### src/rtl/cbus_burst_arbiter.sv
// cbus burst arbiter: shares one cbus memory port among NUM_REQ cache-side masters.
// A grant is taken in IDLE and held for a whole burst, until the memory side
// returns ready & last. Only the granted master sees the response.

// Shared cbus types, visible to every file compiled after this one.
typedef enum logic [3:0] {
  MLEN1  = 4'd0,
  MLEN2  = 4'd1,
  MLEN4  = 4'd3,
  MLEN8  = 4'd7,
  MLEN16 = 4'd15
} cbus_len_t;

typedef struct packed {
  logic        valid;
  logic        is_write;
  logic [2:0]  size;
  logic [31:0] addr;
  logic [3:0]  strobe;
  logic [31:0] data;
  cbus_len_t   len;
} cbus_req_t;

typedef struct packed {
  logic        ready;
  logic        last;
  logic [31:0] data;
} cbus_resp_t;

module cbus_burst_arbiter #(
  parameter int unsigned NUM_REQ = 2,
  parameter bit          RR_EN   = 1'b1
) (
  input  logic                              clk,
  input  logic                              reset,
  input  cbus_req_t  [NUM_REQ-1:0]          ireqs,
  output cbus_resp_t [NUM_REQ-1:0]          iresps,
  output cbus_req_t                         oreq,
  input  cbus_resp_t                        oresp,
  output logic                              busy,
  output logic [$clog2(NUM_REQ)-1:0]        grant_idx
);

  localparam int unsigned IdxW = $clog2(NUM_REQ);

  typedef enum logic [0:0] {
    StIdle,
    StBusy
  } state_e;

  state_e            state_q, state_d;
  logic [IdxW-1:0]   grant_q, grant_d;
  logic [IdxW-1:0]   rr_q, rr_d;

  logic              any_valid;
  logic [IdxW-1:0]   winner;
  logic [IdxW-1:0]   scan_base;
  logic [IdxW-1:0]   cand;
  logic              burst_done;

  // Index arithmetic modulo NUM_REQ (NUM_REQ need not be a power of two).
  function automatic logic [IdxW-1:0] wrap_add(input logic [IdxW-1:0] base,
                                               input int unsigned     off);
    int unsigned sum;
    sum = 32'(base) + off;
    if (sum >= NUM_REQ) begin
      sum = sum - NUM_REQ;
    end
    return IdxW'(sum);
  endfunction

  assign burst_done = oresp.ready & oresp.last;

  // Winner selection: first valid index scanning upward from the base, with wrap.
  always_comb begin
    any_valid = 1'b0;
    winner    = '0;
    cand      = '0;
    scan_base = RR_EN ? rr_q : '0;
    for (int unsigned k = 0; k < NUM_REQ; k++) begin
      cand = wrap_add(scan_base, k);
      if (!any_valid && ireqs[cand].valid) begin
        any_valid = 1'b1;
        winner    = cand;
      end
    end
  end

  // Next-state logic: grant in IDLE, release only on the final beat of the burst.
  always_comb begin
    state_d = state_q;
    grant_d = grant_q;
    rr_d    = rr_q;
    unique case (state_q)
      StIdle: begin
        // Stray ready/last from the memory side is ignored here.
        if (any_valid) begin
          grant_d = winner;
          state_d = StBusy;
        end
      end
      StBusy: begin
        if (burst_done) begin
          state_d = StIdle;
          // The master just served drops to lowest priority.
          if (RR_EN) begin
            rr_d = wrap_add(grant_q, 1);
          end
        end
      end
      default: begin
        state_d = StIdle;
      end
    endcase
  end

  // State, grant and round-robin pointer registers with synchronous reset.
  always_ff @(posedge clk) begin
    if (reset) begin
      state_q <= StIdle;
      grant_q <= '0;
      rr_q    <= '0;
    end else begin
      state_q <= state_d;
      grant_q <= grant_d;
      rr_q    <= rr_d;
    end
  end

  // Datapath: pass the granted request down and its response back, zero otherwise.
  always_comb begin
    oreq   = '0;
    iresps = '0;
    if (state_q == StBusy) begin
      // Forwarded even if the master dropped valid mid-burst; the grant stays until last.
      oreq            = ireqs[grant_q];
      iresps[grant_q] = oresp;
    end
  end

  assign busy      = (state_q == StBusy);
  assign grant_idx = grant_q;

endmodule

### config.mk
export PLATFORM = asap7
export DESIGN_NAME = cbus_burst_arbiter
export DESIGN_NICKNAME = d
export VERILOG_FILES = /design/src/rtl/cbus_burst_arbiter.sv
export SDC_FILE = /design/constraint.sdc
export NUM_CORES = 1
export LEC_CHECK = 0
export BUFFER_PORTS_ARGS = -buffer_cell BUFx4_ASAP7_75t_R
export CAP_MARGIN = 20
export CORE_ASPECT_RATIO = 0.6
export CORE_UTILIZATION = 37
export CORNER = TC
export DETAILED_ROUTE_END_ITERATION = 16
export PLACE_DENSITY_LB_ADDON = 0.12
export SLEW_MARGIN = 20
export SYNTH_ARGS = -nofsm -noshare
export SYNTH_HDL_FRONTEND = slang
export SYNTH_SLANG_ARGS = --single-unit
### constraint.sdc
# times in ps, capacitances in fF
create_clock -name clk -period 290 [get_ports clk]
set_input_delay 58 -clock clk [delete_from_list [all_inputs] [get_ports clk]]
set_output_delay 58 -clock clk [all_outputs]
set_load 1 [all_outputs]
==> results of run 1 <==
-- sequential cells by signal (all words and copies together) (netlist names) --
| name | count |
|---|---|
| busy | 1 |
| rr_q | 1 |
| grant_idx | 1 |
-- cells in the mapped netlist, types with 2 or more instances --
cell                  number
AND2x2_ASAP7_75t_R       117
AND2x4_ASAP7_75t_R        72
AND3x1_ASAP7_75t_R        36
AO21x1_ASAP7_75t_R        77
BUFx12f_ASAP7_75t_R        6
BUFx2_ASAP7_75t_R         19
BUFx3_ASAP7_75t_R          6
BUFx6f_ASAP7_75t_R         4
DFFHQNx1_ASAP7_75t_R       3
INVx3_ASAP7_75t_R          2
NAND2x1_ASAP7_75t_R        2
-- final cells by class --
class,count,area share
repair buffers,355,0.522
inverters,3,0.00322
well taps,56,0.0225
flip-flops and latches,3,0.0125
multi-input cells,309,0.435
clock buffers,4,0.00523
-- layer usage --
metal	up-vias	share of wire	GRT usage
M1	1779	-	-
M6	0	0	0
M7	-	0	0
M2	2080	0.31	0.221
M5	0	0.13	0.0969
M3	445	0.38	0.196
M4	206	0.18	0.0945
-- logic make-up after synthesis --
kind of cell / Yosys count / synth area share
compound gates: 79 / 0.192
buf+inv: 38 / 0.116
flops: 3 / 0.0239
simple gates: 230 / 0.668
-- worst register-to-register path, stage by stage (launching register included) --
cell                  delay (ps)
DFFHQNx3_ASAP7_75t_R          77
BUFx12f_ASAP7_75t_R           29
INVx6_ASAP7_75t_R             13
BUFx4_ASAP7_75t_R             34
AO32x1_ASAP7_75t_R            28
AND2x2_ASAP7_75t_R            21
-- per-stage QoR --
stage / setup TNS, ps / utilization / total power [mW]
after floorplan: 0 / - / 0.172
after global placement: 0 / 0.728 / 0.305
after detailed placement: 0 / 0.728 / 0.307
after CTS: -3017 / 0.744 / 0.343
after global routing: -3784 / 0.750 / 0.356
final: -3143 / 0.750 / 0.344
-- what timing repair did --
action | 4_1_cts | 5_1_grt
cloned | 0 | 2
endpoints found under the setup margin | 137 | 138
resized for setup | 27 | 11
setup buffers | 2 | 0
-- path summary, 6_finish.rpt --
| path | startpoint | endpoint | slack, ps | depth (start not counted) |
|---|---|---|---|---|
| max | grant_idx | oreq[67] | -37 | 5 |
| min reg2reg | rr_q | rr_q | 62 | 1 |
| max reg2reg | grant_idx | grant_idx | 77 | 5 |
| min | reset | rr_q | 31 | 2 |
-- power by group --
| group | switching (mW) | internal, mW | total (mW) | leakage, nW |
|---|---|---|---|---|
| clock | 0.00672 | 0.0217 | 0.0284 | 0.426 |
| sequential | 0.000982 | 0.0135 | 0.0145 | 0.782 |
| combinational | 0.0919 | 0.209 | 0.301 | 89.8 |
-- placed cells by master (no fill, tap or decap) --
cell,Yosys,layout
INVx1_ASAP7_75t_R,1,1
BUFx4f_ASAP7_75t_R,0,1
NAND3x1_ASAP7_75t_R,1,1
DFFHQNx1_ASAP7_75t_R,3,2
AND3x1_ASAP7_75t_R,36,36
NAND2x1_ASAP7_75t_R,2,2
OR3x1_ASAP7_75t_R,1,1
BUFx6f_ASAP7_75t_R,4,16
INVx3_ASAP7_75t_R,2,1
AND2x2_ASAP7_75t_R,117,116
AND2x4_ASAP7_75t_R,72,73
INVx6_ASAP7_75t_R,0,1
NOR2x2_ASAP7_75t_R,1,1
DFFHQNx3_ASAP7_75t_R,0,1
BUFx3_ASAP7_75t_R,6,4
AOI211x1_ASAP7_75t_R,1,1
BUFx2_ASAP7_75t_R,19,1
BUFx4_ASAP7_75t_R,0,331
BUFx12f_ASAP7_75t_R,6,6
AO32x1_ASAP7_75t_R,1,1
AO21x1_ASAP7_75t_R,77,77
==> results.md, run 1 <==
- The share of the Yosys chip area taken by registers is 0.0239.
- The die area is 144 um^2.
- Measured along the x axis, the die boundary spans 14.8 um.
- For this block, the initial DRC count from the detailed router was 59.
- TritonCTS built the clock tree.
- Hold repair after CTS inserted 0 buffers.
- After detailed placement, the design holds a cell count of between 700 and 800.
- The number of global-route vias before repair was 4,564.
- Of the available clock period, the critical path in the final layout requires 1.13.
- The initial utilization of the core area, before any placement, comes to 0.378.
- The synthesized area per cell is between 0.1 and 0.15 um^2.
- Setup violations remaining at the end of the flow were counted as about 140.
- The routability congestion estimate is between 0.6 and 0.7.
- After synthesis the netlist holds a flip-flop and latch count of 3.
- The first detailed-routing pass took 4 iterations.
- The kind of cell adding the most delay to the critical path is flip-flops.
- The final hold violation count was 0.
- When the netlist entered floorplanning its net count stood at 540.
- The multi-input combinational cell area is roughly 32 um^2.
- After legalization and detailed placement, the total HPWL measured 1330 um.
- The max-slew violation count is 0.
- The transition time of the tightest slew-check pin is slightly above 60 ps.
- The share of flip-flops with an asynchronous set or reset after synthesis is 0.
- The number of distinct standard cells referenced by the synthesized netlist is 17.
- Across all setup checks in the final design, the least slack found is -37.3 ps.
- The count of buffers inserted at the top-level ports is between 300 and 400.
- The type of destination of the critical path is a primary output.
- Compared with the post-synthesis result, the final layout area differs by 98.1%.
- For this run the aggregate overflow at the end of global routing stands at 0.
- In the global route stage, overall resource usage came out at 0.121.
- The post-layout instance count excluding filler cells is 730.
- IR analysis of the VDD net gives a maximum drop of approximately 1300 uV.
- The worst path in the final design needs a cycle of 327 ps, including I/O delays and setup.
- The wire length of the first global-routing pass is roughly 2300 um.
- The highest fanout seen on the critical path is 43.
- The run finished, with violations left.
- Hold is met by 30.9 ps.
- For this run, the leading register cell type out of synthesis is DFFHQNx1_ASAP7_75t_R.
- The cell area after synthesis is ~37 um^2.
- The post-synthesis cell type with the largest combined area is AND2x4_ASAP7_75t_R.
- The slowest stage of the critical path belongs to the cell DFFHQNx3_ASAP7_75t_R.
- After detailed routing, the M4 layer carries approximately 270 um of wire.
- The via count normalized by instance count is around 6.
- The clock arrives with between 0.7 and 0.8 ps of skew.
- The wire length the detailed router placed on M2 is between 400 and 500 um.
- The summed area of non-filler cells in the final layout is about 73 um^2.
- The maximum cell stage delay along the critical path is 77 ps.
- The highest clock rate is between 3 and 4 GHz.
- The core footprint is slightly below 100 um^2.
- The routed wirelength normalized by instance count is 2.08 um.
- The height of the die is roughly 9.7 um.
- For this run, the post-layout net count is 865.
- Setup repair after global routing could not meet its margin everywhere.
- The overall routed net length is about 1500 um.
- Summing all placed instances gives a cell area of roughly 70 um^2.
- The power per standard cell area is around 4700 mW/mm^2.
- The tree built by TritonCTS fans out to 3 sinks.
- 0 antenna diodes ended up in the layout.
- The share of synthesized area in the top cell type comes to 0.287.
- The critical path goes through BUFx12f -> AND2x2 -> AO21x1 -> AND2x4 -> BUFx4.
- The number of vias in the routed layout is roughly 4,500.
- The setup slack at placement is 11.1 ps.
- After floorplanning, the core was divided into 28 placement rows.
- In this run the remaining antenna-violating nets after routing total 0.
- The Yosys warning count is 1.
- The total leakage power is 91.0 nW.
- The number of buffers added by the clock tree synthesis step is 3.
- Together, buffers and inverters on the worst path number 2.
- In this run the tightest slew margin relative to its limit is 0.810.
- The filler cell count is about 540.
- By area the synthesized netlist is led by AND2x4_ASAP7_75t_R 29%, AND2x2_ASAP7_75t_R 28%, AO21x1_ASAP7_75t_R 18%.
- In the final layout, the share of cells above drive strength 1 is 0.819.
- In the final layout, flip-flops and latches occupy ~0.90 um^2.
- The path class of the tightest hold or removal check is input pin to register.
- The data required time at the worst endpoint is 232 ps.
- The library cell used as clock root buffer is BUFx4_ASAP7_75t_R.
- The latest clock arrival within the worst-skew pair is about 44 ps.
- The number of buffers on the longest clock path is 2.
- Clock-pin slew was measured on the worst setup and hold paths at slightly above 10 ps.
- The I/O pin total is ~340.
- The number of remaining DRC errors is 0.
- The maximum number of pins on one net before global-route repair is 46.
- The startpoint-to-endpoint class of the critical path is register to primary output.
- After detailed routing, the M3 layer carries around 570 um of wire.
- The data arrival time of the critical path is ~270 ps.
- The launching element type of the critical path is a register.
- The max-capacitance violation count is 0.
- The checks that failed: negative setup slack.
- The gate count after technology mapping is between 300 and 400.
- In this run the number of H-tree levels came out at 1.
Power figures use the tool's default switching activity.
==> run 2: changes to the inputs <==
==> constraint.sdc (replaced) <==
# times in ps, capacitances in fF
create_clock -name clk -period 330 [get_ports clk]
set_input_delay 66 -clock clk [delete_from_list [all_inputs] [get_ports clk]]
set_output_delay 66 -clock clk [all_outputs]
set_load 1 [all_outputs]
==> results.md, run 2 (synthesis results as in run 1) <==
- The startpoint-to-endpoint class of the critical path is register to primary output.
- The number of remaining DRC errors is 0 (unchanged).
- The number of placement rows is 28 (unchanged).
- The data required time at the worst endpoint is 264 ps (+32 ps).
- The least setup slack across all paths after layout was -1.94 ps (+35.4 ps).
- The maximum clock skew at final layout is 0.563 ps (-0.234 ps).
- The number of cells on the worst hold path is 2 (unchanged).
- The final hold violation count was 0 (unchanged).
- The library cell used as clock root buffer is BUFx4_ASAP7_75t_R.
- The slowest stage of the critical path is the DFFHQNx3_ASAP7_75t_R cell.
- The internal reg-to-reg setup slack is 113 ps (+37 ps).
- The min-delay analysis places its worst path in the category input pin to register.
- The wire length of the first global-routing pass is 2290 um (+1.1%).
- Of the available clock period, the critical path in the final layout requires 1.01.
- The maximum cell stage delay along the critical path came to 71 ps (-6 ps).
- The horizontal extent of the die is 14.8 um (unchanged).
- The data arrival time of the critical path came to 266 ps (-3 ps).
- The routability congestion estimate was 0.609 (+1.3%).
- The number of vias in the routed layout came to 4,540 (+0.67%).
- The worst register-to-register path begins at grant_idx.
- The power per standard cell area is 4160 mW/mm^2 (-12%).
- The height of the die is 9.71 um (unchanged).
- The worst setup path is launched from a register.
- The growth of design area from synthesis to finish is 98.1% (about the same).
- The clock transition at the registers of the reported paths was 10 ps (about the same).
- The library cells used most frequently in the layout, excluding fill and tap cells, are 339 x BUFx4_ASAP7_75t_R, 117 x AND2x2_ASAP7_75t_R, 77 x AO21x1_ASAP7_75t_R.
- The placed wire-length estimate is 1310 um (-0.90%).
- The number of buffers added by the clock tree synthesis step is 3 (unchanged).
- The flow ran to the end, but the final reports show violations.
- The post-layout instance count excluding filler cells was 729 (-0.14%).
- The max-slew violation count was 0 (unchanged).
- In this design, the critical path's most frequently occurring cell is BUFx12f_ASAP7_75t_R.
- The checks that failed: negative setup slack.
- The all-layer global routing usage is 0.124 (+0.00225).
- The latest clock arrival within the worst-skew pair is 44 ps (about the same).
- The share of cells above drive strength 1 came to 0.820 (+0.00122).
- The maximum number of pins on one net before global-route repair was 44 (-4.3%).
- The via count normalized by instance count is 6.23 (+0.80%).
- Derived from the worst setup path, the maximum achievable clock frequency is 3.01 GHz.
- The signal on the critical path passes through BUFx6f -> BUFx12f -> NOR2x2 -> BUFx12f -> AND2x2 -> BUFx4.
- The number of global-route vias before repair is 4,459 (-2.3%).
- The highest fanout seen on the critical path is 18 (-58%).
- The total area of sequential cells is 0.919 um^2 (+1.6%).
- The number of buffers on the longest clock path is 2 (unchanged).
- The peak supply drop is 1600 uV (+27%).
- For hold timing, the worst endpoint is rr_q.
- The minimum clock period after layout is about 330 ps.
- The setup violation total in the final timing report was 12 (-91%).
- The count of clock tree sinks was 3 (unchanged).
- The multi-input combinational cell area is 31.5 um^2 (-0.18%).
- The max-capacitance violation count came to 0 (unchanged).
- The number of cell instances on the worst register-to-register path was 6 (+1).
- The worst register-to-register path ends at rr_q.
- The total inserted antenna cells was 0 (unchanged).
- The remaining max-slew budget at the tightest pin is 0.766 (-0.0440).
- The kind of cell adding the most delay to the critical path is buffers and inverters.
- The initial core utilization was 0.378 (unchanged).
- The most common library cell in the layout ignoring fill and taps is BUFx4_ASAP7_75t_R.
- The total number of H-tree levels is 1 (unchanged).
- The total leakage power was 91.4 nW (+0.42%).
- The number of buffer and inverter stages on the critical path was 4 (+2).
- The core footprint came to 96.8 um^2 (unchanged).
- The utilization after layout was 0.749 (about the same).
- The number of DRC markers after the initial detailed-route iteration came to 118 (+100%).
- The number of detailed-routing iterations run before antenna repair is 2 (-2).
- The die area is 144 um^2 (unchanged).
- The cell count after placement is 716 (-0.83%).
- The count of antenna-violating nets left after detailed routing came to 0 (unchanged).
- The number of nets in the final layout came to 864 (-0.12%).
- The post-route total power came to 302 uW (-12%).
- The clock tree from TritonCTS is done.
- The overall routed net length is 1580 um (+3.8%).
- The I/O pin total is 337 (unchanged).
- The transition time of the tightest slew-check pin was 74.7 ps (+14.1 ps).
- Setup repair after global routing could not meet its margin everywhere.
- The count of buffers inserted at the top-level ports is 336 (unchanged).
- The filler cell count is 545 (+1.3%).
- The aggregate global routing overflow is 0 (unchanged).
- The routed wirelength normalized by instance count is 2.16 um (+4.0%).
- The type of destination of the critical path is a primary output.
- The total of hold buffers inserted after clock tree synthesis is 0 (unchanged).
- The startpoint identified for the worst hold timing path is reset.
[run 2: through the flow]
step                setup slack (ps)  TNS, ps  area (um^2)  hold slack [ps]
finish                         -1.94    -8.52         72.5             38.9
CTS                            -1.33    -9.09         71.0             38.9
detailed placement              32.1        0         69.7             61.1
global placement                33.8        0         69.7             60.4
floorplan                       78.5        0         36.6             58.1
global route                   -6.49     -197         72.5             38.6
[run 2: how the worst max path moves through the flow]
stage	startpoint	to	slack, ps	depth (start not counted)
floorplan	grant_idx	oreq[33]	79	5
finish	grant_idx	iresps[65]	-2	6
CTS	grant_idx	oreq[34]	-1	5
global route	grant_idx	iresps[59]	-6	6
global placement	grant_idx	oreq[13]	34	5
detailed placement	grant_idx	oreq[27]	32	5
[run 2: repair_timing]
action,4_1_cts,5_1_grt
pin swaps,1,1
setup buffers,1,2
resized for setup,14,18
gates cloned,1,5
setup endpoints to repair,110,118
[run 2: where the power goes]
group | leakage, nW | switching (mW) | internal [mW]
sequential | 0.834 | 0.000994 | 0.0120
clock | 0.426 | 0.00552 | 0.0190
combinational | 90.1 | 0.0810 | 0.183
total | 91.4 | 0.0875 | 0.214
[run 2: routing by layer]
layer	vias to the layer above	routed length, um	GRT usage
M7	-	0	0
M6	0	0	0
M5	0	206	0.0986
M4	196	288	0.103
M3	459	623	0.203
M2	2108	457	0.215
M1	1777	-	-
[run 2: cell type report]
type / instances / share of cell area
Clock buffer: 4 / 0.00523
Inverter: 3 / 0.00302
Multi-Input combinational cell: 309 / 0.434
Sequential cell: 3 / 0.0127
Tap cell: 56 / 0.0225
Timing Repair Buffer: 354 / 0.522
==> run 3: changes to the inputs <==
--- a/config.mk
+++ b/config.mk
@@ -8,6 +8,7 @@
 export BUFFER_PORTS_ARGS = -buffer_cell BUFx4_ASAP7_75t_R
 export CAP_MARGIN = 20
 export CORE_ASPECT_RATIO = 0.6
+export CORE_MARGIN = 1.2
 export CORE_UTILIZATION = 37
 export CORNER = TC
 export DETAILED_ROUTE_END_ITERATION = 16
==> results.md, run 3 (synthesis results as in run 1) <==
- The horizontal extent of the die was 15.2 um (+2.7%).
- The setup violation total in the final timing report is 36 (+24).
- The library cell used as clock root buffer is BUFx4_ASAP7_75t_R.
- The signal on the critical path passes through BUFx12f -> BUFx12f -> AND2x2 -> AO21x1 -> AND2x2 -> BUFx4.
- The number of placement rows came to 27 (-3.6%).
- In the layout the commonest cells are 308 x BUFx4_ASAP7_75t_R, 111 x AND2x2_ASAP7_75t_R, 78 x AND2x4_ASAP7_75t_R.
- The routed wirelength normalized by instance count is 2.32 um (+7.5%).
- The clock transition at the registers of the reported paths is 10 ps (about the same).
- The placed wire-length estimate came to 1410 um (+7.3%).
- The power per standard cell area is 4220 mW/mm^2 (+1.3%).
- The share of cells above drive strength 1 is 0.821 (+0.00117).
- The final hold violation count is 0 (unchanged).
- The count of buffers inserted at the top-level ports is 336 (unchanged).
- The start point of the worst hold path is reset.
- The latest clock arrival within the worst-skew pair is 44 ps (about the same).
- The worst hold margin is 38.6 ps (-0.333 ps).
- The type of destination of the critical path is a primary output.
- The remaining max-slew budget at the tightest pin came to 0.814 (+0.0476).
- The number of detailed-routing iterations run before antenna repair is 2 (unchanged).
- The M3 capacity usage during global routing is 0.221 (+0.0177).
- The initial core utilization is 0.392 (+0.0140).
- The highest clock rate is 2.99 GHz (-0.59%).
- The number of buffers added by the clock tree synthesis step was 3 (unchanged).
- The relative contribution of sequential cells to total power is 0.043 (about the same).
- The minimum clock period after layout was 334 ps (+1.99 ps).
- The number of remaining DRC errors is 0 (unchanged).
- The worst hold path belongs to the class input pin to register.
- The peak supply drop is 1430 uV (-11%).
- The post-layout instance count excluding filler cells is 737 (+1.1%).
- The launching element type of the critical path is a register.
- The fraction of power spent switching nets is 0.298 (+0.00864).
- The die area was 154 um^2 (+6.9%).
- The clock network fraction of total power is 0.079 (-0.002).
- The internal power component is 219 uW (+2.3%).
- The number of buffers on the longest clock path is 2 (unchanged).
- The cell count after placement is 715 (-0.14%).
- The number of vias in the routed layout was 4,694 (+3.4%).
- The total leakage power is 93.3 nW (+2.1%).
- The total number of H-tree levels came to 1 (unchanged).
- The post-route total power is 313 uW (+3.6%).
- The highest fanout seen on the critical path is 17 (-1).
- The number of global-route vias before repair was 4,547 (+2.0%).
- The run finished, with violations left.
- The least setup slack across all paths after layout came to -3.93 ps (-1.99 ps).
- The total inserted antenna cells is 0 (unchanged).
- TritonCTS built the clock tree.
- The net switching power came to 93.3 uW (+6.7%).
- The overall routed net length was 1710 um (+8.6%).
- The height of the die was 10.1 um (+4.1%).
- The core footprint is 93.3 um^2 (-3.6%).
- In this run the most used layer during global routing was M3.
- The checks that failed: negative setup slack.
- The data required time at the worst endpoint is 264 ps (about the same).
- The maximum cell stage delay along the critical path is 79 ps (+8 ps).
- The number of nets in the final layout is 874 (+1.2%).
- The transition time of the tightest slew-check pin is 59.5 ps (-15.2 ps).
- The maximum clock skew at final layout is 0.839 ps (+0.276 ps).
- The M2 capacity usage during global routing is 0.195 (-0.0194).
- The multi-input combinational cell area is 32.2 um^2 (+2.3%).
- The routability congestion estimate is 0.584 (-4.2%).
- The via count normalized by instance count is 6.37 (+2.3%).
- The fraction of the cycle the final worst path needs is 1.01 (+0.00602).
- The all-layer global routing usage is 0.123 (-0.00109).
- The launching point of the worst reg2reg path is grant_idx.
- Setup repair after global routing could not meet its margin everywhere.
- The total area of sequential cells is 0.919 um^2 (unchanged).
- The critical path is of the register to primary output type.
- The aggregate global routing overflow is 0 (unchanged).
- The growth of design area from synthesis to finish is 103%.
- The count of clock tree sinks is 3 (unchanged).
- The routing usage on M4 was 0.110 (+0.00674).
- The combinational share of power is 0.878 (+0.002).
- The most common library cell in the layout ignoring fill and taps is BUFx4_ASAP7_75t_R.
- The I/O pin total came to 337 (unchanged).
- The filler cell count is 476 (-13%).
- The max-slew violation count came to 0 (unchanged).
- The number of DRC markers after the initial detailed-route iteration is 93 (-21%).
- The most critical setup path has its startpoint at grant_idx.
- The data arrival time of the critical path was 268 ps (+2 ps).
- The wire length of the first global-routing pass was 2360 um (+2.8%).
- The maximum number of pins on one net before global-route repair is 57 (+30%).
- The critical-path cell with the highest stage delay is DFFHQNx3_ASAP7_75t_R.
- The max-capacitance violation count came to 0 (unchanged).
- The count of antenna-violating nets left after detailed routing is 0 (unchanged).
run 3: cell types whose count changed in the layout (fill, tap and decap cells not counted), sizes merged:
cell | before | now
NOR2 | 1 | 4
BUF | 358 | 364
INV | 3 | 4
run 3: timing repair:
item,4_1_cts,5_1_grt
hold buffers,0,0
resized for setup,9,61
setup endpoints to repair,105,111
pin swaps,1,15
endpoints found under the hold margin,0,0
setup buffers,0,6
gates cloned,2,10
run 3: layout make-up:
type                            count  share of cell area
Tap cell                           54              0.0212
Timing Repair inverter              1            0.000786
Sequential cell                     3              0.0124
Multi-Input combinational cell    312               0.434
Inverter                            3             0.00275
Clock buffer                        4             0.00511
Timing Repair Buffer              360               0.523
run 3: worst paths after layout:
| kind | to | slack (ps) | cells past startpoint |
|---|---|---|---|
| worst min-delay path | rr_q | 39 | 2 |
| worst min register to register | rr_q | 61 | 1 |
| worst max register to register | rr_q | 114 | 5 |
| worst max-delay path | oreq[2] | -4 | 6 |
run 3: metrics by stage:
stage	setup slack (ps)	TNS [ps]	utilization	instance area (um^2)
finish	-3.93	-56.6	0.795	74.2
global route	-7.84	-262	0.795	74.2
CTS	-6.65	-170	0.756	70.5
detailed placement	16.4	0	0.747	69.7
global placement	23.2	0	0.747	69.7
floorplan	78.5	0	-	36.6
run 3: power groups by stage:
stage                     Clock [mW]  Sequential [mW]  Combinational (mW)
after detailed placement           0           0.0133               0.256
after global routing          0.0258           0.0134               0.285
after CTS                     0.0249           0.0138               0.258
final                         0.0248           0.0133               0.275
after floorplan                    0           0.0132               0.138
after global placement             0           0.0133               0.253
run 3: worst max-delay path: cells and delay by family (launching register included):
family	cells	cell delay [ps]
and+or+nand+nor	2	42
DFF	1	79
AOI/OAI and AO/OA	1	22
buffers and inverters	3	78
run 3: metal layers:
metal	wire length (um)	part of all wire	up-vias
M1	-	-	1800
M2	489	0.29	2222
M3	697	0.41	449
M4	324	0.19	221
M5	201	0.12	2
M6	0	0	0
M7	0	0	-
